**src/rtl/spi_reg_pkg.sv**
```systemverilog
// Shared definitions for the SPI register-write path: frame layout, register map and controller states.
package spi_reg_pkg;

    localparam int FRAME_W  = 16;
    localparam int RW_BIT   = 15;
    localparam int ADDR_MSB = 14;
    localparam int ADDR_LSB = 8;
    localparam int CNT_W    = 8;

    localparam logic [6:0] REG_EN_OUT_7_0  = 7'h00;
    localparam logic [6:0] REG_EN_OUT_15_8 = 7'h01;
    localparam logic [6:0] REG_EN_PWM_7_0  = 7'h02;
    localparam logic [6:0] REG_EN_PWM_15_8 = 7'h03;
    localparam logic [6:0] REG_PWM_DUTY    = 7'h04;

    typedef enum logic [2:0] {
        IDLE,
        SHIFT,
        HOLD,
        GAP,
        DONE
    } spi_ctrl_state_t;

    function automatic logic [FRAME_W-1:0] pack_frame(
        input logic       rw,
        input logic [6:0] addr,
        input logic [7:0] wdata
    );
        return {rw, addr, wdata};
    endfunction

endpackage

```
**src/rtl/spi_phase_timer.sv**
```systemverilog
// Phase timer: counts CLK_DIV cycles per phase while running and strobes phase_end on the last one.
module spi_phase_timer
    import spi_reg_pkg::*;
#(
    parameter int CLK_DIV = 4
) (
    input  logic clk,
    input  logic rst_n,
    input  logic run,
    output logic phase_end
);

    localparam logic [CNT_W-1:0] LAST = CNT_W'(CLK_DIV - 1);

    logic [CNT_W-1:0] cnt;

    // Held at zero while stopped so the first phase after a start is a full H cycles.
    always_ff @(posedge clk or negedge rst_n) begin
        if (!rst_n) begin
            cnt <= '0;
        end else if (!run || cnt == LAST) begin
            cnt <= '0;
        end else begin
            cnt <= cnt + 8'd1;
        end
    end

    assign phase_end = run && (cnt == LAST);

endmodule

```
**src/rtl/spi_reg_writer.sv**
```systemverilog
// SPI mode-0 initiator: serialises one {rw, addr, wdata} frame per accepted request, MSB first.
module spi_reg_writer
    import spi_reg_pkg::*;
#(
    parameter int CLK_DIV = 4
) (
    input  logic       clk,
    input  logic       rst_n,
    input  logic       start,
    input  logic       rw,
    input  logic [6:0] addr,
    input  logic [7:0] wdata,
    output logic       busy,
    output logic       done,
    output logic       sclk,
    output logic       ncs,
    output logic       copi
);

    spi_ctrl_state_t    state;
    logic [FRAME_W-1:0] shreg;
    logic [3:0]         bit_cnt;
    logic               run;
    logic               phase_end;

    assign run = (state == SHIFT) || (state == HOLD) || (state == GAP);

    spi_phase_timer #(
        .CLK_DIV(CLK_DIV)
    ) u_timer (
        .clk      (clk),
        .rst_n    (rst_n),
        .run      (run),
        .phase_end(phase_end)
    );

    always_ff @(posedge clk or negedge rst_n) begin
        if (!rst_n) begin
            state   <= IDLE;
            shreg   <= '0;
            bit_cnt <= '0;
            busy    <= 1'b0;
            done    <= 1'b0;
            sclk    <= 1'b0;
            ncs     <= 1'b1;
            copi    <= 1'b0;
        end else begin
            done <= 1'b0;
            case (state)
                IDLE, DONE: begin
                    if (start) begin
                        state   <= SHIFT;
                        shreg   <= pack_frame(rw, addr, wdata);
                        bit_cnt <= 4'd15;
                        busy    <= 1'b1;
                        ncs     <= 1'b0;
                        sclk    <= 1'b0;
                        copi    <= rw;
                    end else begin
                        state <= IDLE;
                    end
                end
                SHIFT: begin
                    if (phase_end) begin
                        if (!sclk) begin
                            sclk <= 1'b1;
                        end else begin
                            sclk <= 1'b0;
                            // Last bit stays on copi through HOLD for the peripheral's hold time.
                            if (bit_cnt == 4'd0) begin
                                state <= HOLD;
                            end else begin
                                bit_cnt <= bit_cnt - 4'd1;
                                shreg   <= {shreg[FRAME_W-2:0], shreg[FRAME_W-1]};
                                copi    <= shreg[FRAME_W-2];
                            end
                        end
                    end
                end
                HOLD: begin
                    if (phase_end) begin
                        state <= GAP;
                        ncs   <= 1'b1;
                        copi  <= 1'b0;
                    end
                end
                GAP: begin
                    if (phase_end) begin
                        state <= DONE;
                        done  <= 1'b1;
                        busy  <= 1'b0;
                    end
                end
                default: state <= IDLE;
            endcase
        end
    end

endmodule

```
**config.mk**
```make
export PLATFORM = asap7
export DESIGN_NAME = spi_reg_writer
export DESIGN_NICKNAME = d
export VERILOG_FILES = /design/src/rtl/spi_reg_pkg.sv /design/src/rtl/spi_phase_timer.sv /design/src/rtl/spi_reg_writer.sv
export SDC_FILE = /design/constraint.sdc
export NUM_CORES = 1
export LEC_CHECK = 0
export BUFFER_PORTS_ARGS = -buffer_cell BUFx2_ASAP7_75t_R
export CAP_MARGIN = 20
export CORE_MARGIN = 0.5
export CORE_UTILIZATION = 63
export CORNER = BC
export DETAILED_ROUTE_END_ITERATION = 7
export HOLD_SLACK_MARGIN = 6.0
export PLACE_DENSITY = 0.88
export SLEW_MARGIN = 20
export SYNTH_ARGS = -nofsm -noshare
export SYNTH_HDL_FRONTEND = slang
export SYNTH_SLANG_ARGS = --single-unit
export TNS_END_PERCENT = 20
```
**constraint.sdc**
```tcl
# times in ps, capacitances in fF
create_clock -name clk -period 410 [get_ports clk]
set_input_delay 61.5 -clock clk [delete_from_list [all_inputs] [get_ports clk]]
set_output_delay 61.5 -clock clk [all_outputs]
set_load 2 [all_outputs]
```
After elaboration in Yosys (flattened, before gate mapping)

Index checks and enable logic that the tools add are counted.

$add $sub $neg: 2
Multiplexer cells: 34
Reduce and logical (&&, ||, !) cells: 18
Equal/unequal tests: 12

Operators with widths:

| kind                                             | number |
|---|---|
| two-way mux 16 bit                               | 4 |
| one-hot mux 16 bit (2 select lines)              | 1 |
| two-way mux 4 bit                                | 4 |
| two-way mux 3 bit                                | 5 |
| two-way mux 1 bit                                | 13 |
| inequality test 2 bit, second input constant     | 6 |
| one-hot mux 3 bit (4 select lines)               | 1 |
| AND reduction 5 bit                              | 2 |
| AND reduction 3 bit                              | 3 |
| adder 8 x 1 -> 8 bit, second input constant      | 1 |
| == test 8 x 2 -> 1 bit, second input constant    | 1 |
| two-way mux 8 bit                                | 1 |
| one-hot mux 4 bit (2 select lines)               | 1 |
| == test 3 x 2 -> 1 bit, second input constant    | 2 |
| one-hot mux 1 bit (2 select lines)               | 3 |
| AND reduction 6 bit                              | 1 |
| nonzero test 2 bit                               | 3 |
| logical NOT 4 bit                                | 1 |
| subtractor 4 x 1 -> 4 bit, second input constant | 1 |
| == test 3 x 1 -> 1 bit, second input constant    | 1 |
| == test 3 bit, second input constant             | 1 |
| logical NOT 3 bit                                | 1 |
| logical OR 1 bit                                 | 3 |
| one-hot mux 1 bit (3 select lines)               | 1 |
| 5 further kinds                                  | 5 |

Logic and storage cells: 75
Register bits: 36

Longest topological paths before layout

Gate-level depths: netlist of the first run.

Word-level depth: 6
Gate-level depth with buffers: 8
Depth with buffers taken out: 5

Hierarchy

From an unflattened synthesis of the first run, not the netlist that was laid out.

Cell total of the unflattened synthesis: 187
Area total of the unflattened synthesis: 28.927 um2

Modules (own cells, without submodules):

| module          | seq. area each (um2) | cells each | times used | area an instance (um2) |
|---|---|---|---|---|
| spi_reg_writer  | 10.614               | 149        | 1          | 22.686 |
| spi_phase_timer | 3.033                | 38         | 1          | 6.240 |

Least setup slack after synthesis of the first run

Ideal clock, no wire load.

Kind: register to register
Start: register u_timer.cnt[0]
End: register u_timer.cnt[7]
Arrival time: 175.8 ps
Cell stages (with the launch flop): 6
Required time: 395.3 ps
Path slack: 219.6 ps
Library setup time: 14.7 ps
Buffers on the path: 0
Cells stage by stage: DFFASRHQNx1 OR4x1 OR2x2 OR3x1 XOR2x2 AND2x2

Longest elaborated chain between the ends: 3
Elaborated cells between the ends (all ways): 4
Classes of those cells: 1 x add/sub; 1 x eq/ne; 1 x mux; 1 x reduce/logical

RTL lines:

| element                                                                      | RTL line              | source |
|---|---|---|
| from (decl)                                                                  | spi_phase_timer.sv:15 | `logic [CNT_W-1:0] cnt;` |
| from (signal assigned)                                                       | spi_phase_timer.sv:24 | `cnt <= cnt + 8'd1;` |
| parallel branches: the longest is 2 deep, another holds adder 8 x 1 -> 8 bit | -                     |  |
| two-way mux 8 bit (*)                                                        | spi_phase_timer.sv:21 | `end else if (!run \|\| cnt == LAST) begin` |

Every way passes the cells marked *.
A chain may end at the register's enable or synchronous reset.

Worst setup path in the final report of the first run

Start: register state[0]
End: register copi

Longest elaborated chain between the ends: 6
Elaborated cells between the ends (all ways): 17
Classes of those cells: 9 x eq/ne; 1 x mux; 7 x reduce/logical

RTL lines:

| element                                                          | RTL line                                   | source |
|---|---|---|
| from (decl)                                                      | spi_reg_writer.sv:20                       | `spi_ctrl_state_t state;` |
| from (signal assigned)                                           | spi_reg_writer.sv:39                       | `state <= IDLE;` |
| from (signal assigned)                                           | spi_reg_writer.sv:52                       | `state <= SHIFT;` |
| from (signal assigned)                                           | spi_reg_writer.sv:60                       | `state <= IDLE;` |
| == test 3 x 1 -> 1 bit or == test 3 x 2 -> 1 bit (tied branches) | spi_reg_writer.sv:26, spi_reg_writer.sv:49 |  |
| logical OR 1 bit (2 in series)                                   | spi_reg_writer.sv:26                       | `assign run = (state == SHIFT) \|\| (state == HOLD) \|\| (state == GAP);` |
| logical AND 1 bit                                                | spi_phase_timer.sv:28                      | `assign phase_end = run && (cnt == LAST);` |
| inequality test 2 bit (no source line)                           | -                                          |  |
| AND reduction 6 bit (no source line)                             | -                                          |  |
| to (signal assigned)                                             | spi_reg_writer.sv:58                       | `copi <= rw;` |
| to (signal assigned)                                             | spi_reg_writer.sv:75                       | `copi <= shreg[FRAME_W-2];` |
| to (decl)                                                        | spi_reg_writer.sv:17                       | `output logic copi` |

Several ways; a longest one is shown, not always the timed one.

==> metrics.csv, run 1 <==
metric,value,unit
grt_usage,9.71,%
cp_cell_sequence,INVx2 -> AND3x1 -> BUFx3 -> AOI211x1 -> OA211x2 -> AOI21x1,
clock_latency,37,ps
clock-sinks,36,
max_slew.worst_pin.slew,115,ps
grt_busiest_layer,M2,
core_area,46.3,um^2
status,completed,
synth_top_cell_by_area,DFFASRHQNx1,
ant_nets,0,
use_m2,23.2,%
netlist.area_leader.share,45.4,%
dp.cells,296,
yosysSeqAreaShare,45.4,%
io_buffer_count,23,
period_share,64.9,%
grt_overflow_total,0,
yosysWarningCount,1,
yosys.area_share.adder,0,%
synth_area_leaders,"DFFASRHQNx1 45%, AOI21x1 7.4%, OA211x2 7.0%, AND2x2 5.2%, NOR2x1 5.0%",
worst-endpoint-arrival,290,ps
cp_top_family,flip-flops,
max_freq,3.76,GHz
critical_path.max_stage_delay,80,ps
grt_pass1_wl,736,um
row_count,25,
grt_max_degree,37,
post_cts_resized,0,
nets,272,
place_area,33.4,um^2
startpoint_type,flip-flop,
crit_path_end_kind,flip-flop,
syn_avg_cell_area,0.150,um^2
synthDistinctLibCells,31,
crit_buf_inv,2,
die_y,7.90,um
instances_no_fill,301,
drt_iter0_drc,46,
htree_levels,2,
drcViolationCount,0,
dieArea,62.5,um^2
rsz0062_at_grt,no,
vias,1948,
m4_usage,3.13,%
drive_above_1_share,32.7,%
design_area,33.8,um^2
cts-root-buf,BUFx2,
die_w,7.90,um
finClkSkew,3.09,ps
ir_worst_vdd,2.22,mV
cap_violations,0,
synthesis.area,30.0,um^2
worstSetupPathType,flip-flop to flip-flop,
ys_ff_latch,36,
setup_viol,0,
power_leakage,0.0176,uW
cp_max_fo,36,
synth_most_common_cell,DFFASRHQNx1,
dp_hpwl,302,um
postCtsSetupBuffers,0,
max_slew_margin,64.0,%
synth_xor_area_share,1.60,%
slowest_stage,DFFASRHQNx1,
grt_use_m3,18.0,%
clk_transition_reported_paths,21,ps
synthTopCellsByCount,"36 x DFFASRHQNx1, 19 x AOI21x1, 18 x AND2x2, 18 x OA211x2, 17 x NOR2x1",
slew_violations,0,
worstPathRequired,434,ps
synth_comb_area_leader,compound AO/OA/AOI/OAI gates,
final.min_clock_period,266,ps
syn_inst,200,
syn_to_final_growth,12.5,%
first_global_vias,1757,
fin_setup_tns,0,ps
yosys.area_share.simple,22.0,%
holdBufCountCts,0,
async_reset_ff_share,100,%
vias_per_cell,6.47,
hp-class,flip-flop to flip-flop,
cts_tree,built,
cts_buffers,5,
ios,24,
synth-compound-area-share,24.3,%
hold_viol,0,
wl_per_cell,1.43,um
start_util,64.9,%
gp_congestion,0.512,
first_pass_iters,4,
power_density,13600,nW/um^2
cts_buffer_depth,2,
synth-main-ff-cell,DFFASRHQNx1,
antennaDiodeCount,0,
finalWirelength,431,um
-- power by group --
group          leakage (uW)  switching, uW  internal, uW
registers           0.00434           49.9           198
clock network      0.000217           38.4          16.6
logic                0.0130           68.3          89.1
-- sequential cells by signal, summed over array words and instances, names as in the netlist --
register / count
bit_cnt: 4
busy: 1
copi: 1
done: 1
ncs: 1
sclk: 1
shreg: 16
state: 3
u_timer.cnt: 8
-- stage by stage --
stage	hold slack (ps)	total power [uW]	utilization, %	worst slack [ps]
2_1_floorplan	35.7	392	-	220
3_3_place_gp	37.9	407	72.2	153
3_5_place_dp	38.4	410	72.2	147
4_1_cts	38.5	462	73.0	144
5_1_grt	40.1	477	73.0	137
6_report	38.1	461	73.0	144
-- worst register-to-register path, delay by kind of cell (launching register included) --
kind	cells	stage delay, ps
flip-flops	1	80
buffers and inverters	2	69
AND/OR/NAND/NOR	1	29
AO/OA/AOI/OAI	3	75
-- routing by layer --
metal / up-vias / wire [um]
M1: 759 / -
M2: 1071 / 167
M3: 98 / 213
M4: 20 / 35
M5: 0 / 15
M6: 0 / 0
M7: - / 0
-- path summary, 6_finish.rpt --
kind	from	to	slack, ps	depth (start not counted)
worst min register to register	bit_cnt[3]	bit_cnt[3]	38	1
worst min-delay path	bit_cnt[3]	bit_cnt[3]	38	1
min in group asynchronous	rst_n	done	42	1
max in group asynchronous	rst_n	ncs	322	1
worst max register to register	state[0]	copi	144	6
worst max-delay path	state[0]	copi	144	6
-- cell families (layout without fill, tap and decap cells) --
kind of cell / Yosys count / after routing
AO/OA/AOI/OAI: 62 / 62
flip-flops: 36 / 36
AND/OR/NAND/NOR: 72 / 72
XOR/XNOR: 3 / 3
buffers and inverters: 26 / 42
other: 1 / 36
-- cells in the final DEF (no fill, tap or decap), drive strengths merged, types with 3 or more instances in the layout --
master,n
TIEHI,36
OAI21,6
NOR2,17
OR2,3
BUF,29
INV,13
DFFASRHQN,36
AND3,10
NAND2,12
AND2,18
XOR2,3
OA21,4
OR3,4
AOI21,19
AO21,7
OA211,18
AND4,4
-- cell type report --
class | instances | area (um^2)
fillers | 227 | 12.5
clock buffers | 5 | 0.365
repair buffers | 24 | 1.76
inverters | 13 | 0.583
flip-flops and latches | 36 | 13.6
multi-input cells | 137 | 14.4
well taps | 50 | 1.46
tie cells | 36 | 1.57
Note: power is estimated with default switching activity, not from simulation.
==> inputs of run 2 (changes only) <==
- CORE_UTILIZATION: 63 -> 53
- PLACE_DENSITY: 0.88 -> 0.79
- clock period: 410 -> 220 ps (I/O delays scaled with it)
==> run 2 against run 1 <==
Flip-flop and latch count is the same. Wire length up 9.0%. Sequential share of layout area is 1.4 points lower. Fmax up 27%. First-iteration DRC count is 59% lower. Critical path type unchanged. Largest power group unchanged.
==> metrics.csv, run 2 (synthesis gave the netlist of run 1 again) <==
metric,value,unit
status,completed,
postCtsSetupBuffers,0,
htree_levels,2,
multi_input_area,14.4,um^2
rsz0062_at_grt,no,
hp-class,input pin to async pin,
cts_tree,built,
p_comb_share,34.3,%
vias_per_cell,6.31,
finalWirelength,470,um
startpoint_type,flip-flop,
core_area,54.3,um^2
vias,1995,
swShare,33.4,%
clock_latency,39,ps
setup_viol,0,
p_int,615,uW
cts-root-buf,BUFx2,
first_pass_iters,3,
row_count,27,
worstPathRequired,245,ps
power_frac_seq,49.3,%
max_freq,4.76,GHz
ir_worst_vdd,4.66,mV
cap_violations,0,
first_global_vias,1844,
largest_register_ffs,16,
grt_pass1_wl,777,um
top_regs,"shreg x16, u_timer.cnt x8, bit_cnt x4",
clock-sinks,36,
max_slew.worst_pin.slew,131,ps
fin_setup_tns,0,ps
clk_transition_reported_paths,25,ps
nets,280,
drcViolationCount,0,
switchingPower,308,uW
seqCellArea,13.6,um^2
regMostFlops,shreg,
grt_usage,8.76,%
finClkSkew,4.36,ps
crit_path_end_kind,flip-flop,
worst-endpoint-arrival,234,ps
syn_to_final_growth,16.4,%
ant_nets,0,
power_density,26400,nW/um^2
cts_buffer_depth,2,
antennaDiodeCount,0,
fillers,303,
max_slew_margin,58.9,%
hold_viol,0,
slew_violations,0,
gp_congestion,0.531,
dp_hpwl,338,um
p_total,923,uW
layout_common_cells,"36 x DFFASRHQNx1, 36 x TIEHIx1, 30 x BUFx2",
start_util,55.3,%
worstSetupPathType,flip-flop to flip-flop,
grt_max_degree,37,
dieArea,72.7,um^2
final.min_clock_period,210,ps
drive_above_1_share,35.5,%
io_buffer_count,23,
period_share,95.4,%
die_w,8.53,um
power_leakage,0.0187,uW
cts_buffers,5,
power.clock.fraction,16.4,%
cp_max_fo,17,
die_y,8.53,um
grt_overflow_total,0,
ios,24,
wl_per_cell,1.49,um
drt_iter0_drc,19,
[run 2: worst max-delay path: stages, from the launching register on]
cell         delay (ps)
DFFASRHQNx1          49
BUFx3                26
AND3x1               22
AO21x2               32
NAND2x2              41
OA22x2               24
[run 2: layout make-up]
type                       instances  share of cell area [%]
tap                               54                    4.50
sequential                        36                    39.0
clock buffer                       7                    1.92
inverter                          13                    1.67
timing repair buffer              32                    7.01
clock inverter                     1                   0.209
tie                               36                    4.50
multi-input combinational        137                    41.2
[run 2: routing by layer]
layer / wire length (um) / track usage [%]
M2: 184 / 19.9
M3: 246 / 18.1
M4: 29 / 2.43
M5: 9 / 2.29
M6: 0 / 0
M7: 0 / 0
[run 2: what timing repair did]
| action | 4_1_cts | 5_1_grt |
|---|---|---|
| hold buffers | 0 | 1 |
| endpoints found under the setup margin | 0 | 0 |
| resized for setup | 0 | 0 |
| hold endpoints to repair | 0 | 1 |
[run 2: per-stage QoR]
step / setup WS (ps) / cell area, um^2 / utilization, % / cells / hold WS [ps]
6_report: 10.0 / 35.0 / 64.4 / 316 / 15.5
2_1_floorplan: 29.6 / 31.6 / - / 235 / 7.21
3_3_place_gp: 16.4 / 34.1 / 62.9 / 307 / 38.6
5_1_grt: 2.98 / 35.0 / 64.4 / 316 / 16.1
4_1_cts: 9.65 / 34.9 / 64.2 / 315 / 12.6
3_5_place_dp: 13.7 / 34.1 / 62.9 / 307 / 38.4
[run 2: worst paths after layout]
path / from / to / slack (ps) / cells past startpoint
worst max register to register: state[0] / bit_cnt[1] / 10 / 5
min in group clk: wdata[1] / shreg[1] / 18 / 4
max in group asynchronous: rst_n / ncs / 153 / 2
worst max-delay path: state[0] / bit_cnt[1] / 10 / 5
worst min-delay path: rst_n / u_timer.cnt[5] / 15 / 2
worst min register to register: bit_cnt[3] / bit_cnt[3] / 38 / 1
[run 2: power by group through the flow]
stage | clock network, uW | logic, uW | registers, uW
2_1_floorplan | 0 | 272 | 459
5_1_grt | 161 | 332 | 459
3_3_place_gp | 0 | 312 | 461
6_report | 152 | 316 | 455
3_5_place_dp | 0 | 317 | 461
4_1_cts | 154 | 317 | 454
==> inputs of run 3 (changes only) <==
- REMOVE_ABC_BUFFERS: default -> 1
==> run 3 against run 2 <==
Via count increased by 1.2%. Sequential share of layout area down 0.34 points. Sequential power is 0.9% lower. Critical path type unchanged.
==> metrics.csv, run 3 (synthesis gave the netlist of run 1 again) <==
metric,value,unit
ir_worst_vdd,3.94,mV
switchingPower,307,uW
p_comb_share,35.9,%
row_count,27,
nets,284,
hp-class,input pin to async pin,
grt_max_degree,37,
layout_common_cells,"36 x DFFASRHQNx1, 36 x TIEHIx1, 30 x BUFx2",
max_freq,4.88,GHz
swShare,33.2,%
post-route-util,64.9,%
power_density,26200,nW/um^2
cts_buffers,5,
first_global_vias,1810,
die_y,8.53,um
power_leakage,0.0192,uW
drive_above_1_share,36.5,%
hold_viol,0,
ant_nets,0,
dp_hpwl,352,um
wirelength_m2,191,um
worstSetupPathType,flip-flop to flip-flop,
wl_per_cell,1.48,um
worst-r2r-setup-slack,15,ps
top_regs,"shreg x16, u_timer.cnt x8, bit_cnt x4",
seqCellArea,13.6,um^2
r2r_start,state[0],
drt_iter0_drc,18,
syn_to_final_growth,17.4,%
largest_register_ffs,16,
status,completed,
clock_latency,38,ps
wl_m4,32,um
final.min_clock_period,205,ps
start_util,55.3,%
critPathLaunch,state[0],
antennaDiodeCount,0,
multi_input_area,14.4,um^2
finClkSkew,2.93,ps
grt_overflow_total,0,
m3_length,238,um
regMostFlops,shreg,
clk_transition_reported_paths,23,ps
cts_buffer_depth,2,
post_cts_resized,0,
vias_per_cell,6.31,
max_slew.worst_pin.slew,119,ps
fillers,303,
rsz0062_at_grt,no,
drcViolationCount,0,
worst-endpoint-arrival,230,ps
vias,2019,
setup_viol,0,
grt_pass1_wl,786,um
gp_congestion,0.510,
htree_levels,2,
power.clock.fraction,15.3,%
postCtsSetupBuffers,0,
power_frac_seq,48.9,%
clock-sinks,36,
worstSetupEndpoint,copi,
grt_usage,8.83,%
cts_tree,built,
finalWirelength,472,um
whs,11.5,ps
die_w,8.53,um
holdBufCountCts,0,
worstReg2RegEnd,copi,
crit_path_end_kind,flip-flop,
top_layer_used,M5,
period_share,93.2,%
io_buffer_count,23,
first_pass_iters,2,
core_area,54.3,um^2
dieArea,72.7,um^2
worstPathRequired,245,ps
startpoint_type,flip-flop,
slew_violations,0,
cp_max_fo,16,
cts-root-buf,BUFx2,
p_int,616,uW
ios,24,
r2r_cells,6,
max_slew_margin,62.8,%
cap_violations,0,
run 3: cell count changes in the layout (fill, tap and decap cells not counted):
cell | before | now
BUFx8 | 0 | 1
BUFx3 | 8 | 13
INVx3 | 1 | 0
BUFx12 | 1 | 0
run 3: critical path: stages, from the launching register on:
cell	delay, ps
DFFASRHQNx1	52
INVx2	15
AND3x1	31
BUFx3	30
AOI211x1	22
OA211x2	33
AOI21x1	9
run 3: power groups by stage:
stage	combinational [uW]	clock [uW]	sequential [uW]
after floorplan	256	0	458
after global placement	327	0	457
after detailed placement	331	0	458
after CTS	332	142	451
after global routing	346	148	457
final	331	141	451
run 3: area by class of cell:
cell class,instances,area share (%)
multi-input combinational,137,40.8
sequential,36,38.7
timing repair buffer,36,7.98
tap,54,4.46
tie,36,4.46
clock buffer,8,1.94
inverter,13,1.65
run 3: per-layer routing:
layer / global-route usage (%) / vias to the layer above
M4: 2.19 / 17
M1: - / 786
M3: 17.2 / 87
M6: 0 / 0
M2: 21.4 / 1129
M5: 2.41 / 0
M7: 0 / -
run 3: per-stage QoR:
stage	std cells	setup TNS (ps)	area [um^2]	power (uW)	worst slack [ps]
final	320	0	35.3	923	14.9
after global routing	320	0	35.3	951	5.97
after CTS	320	0	35.3	925	13.5
after detailed placement	312	0	34.6	790	17.6
after global placement	312	0	34.6	784	22.2
after floorplan	222	-1874	30.2	715	-97.8
run 3: how the worst min path moves through the flow:
| stage | from | to | slack (ps) | depth (start not counted) |
|---|---|---|---|---|
| 3_5_place_dp | bit_cnt[3] | bit_cnt[3] | 38 | 1 |
| 6_report | rst_n | u_timer.cnt[4] | 12 | 1 |
| 3_3_place_gp | shreg[8] | shreg[8] | 38 | 1 |
| 5_1_grt | rst_n | u_timer.cnt[4] | 14 | 1 |
| 2_1_floorplan | rst_n | ncs | 7 | 0 |
| 4_1_cts | rst_n | u_timer.cnt[4] | 14 | 1 |
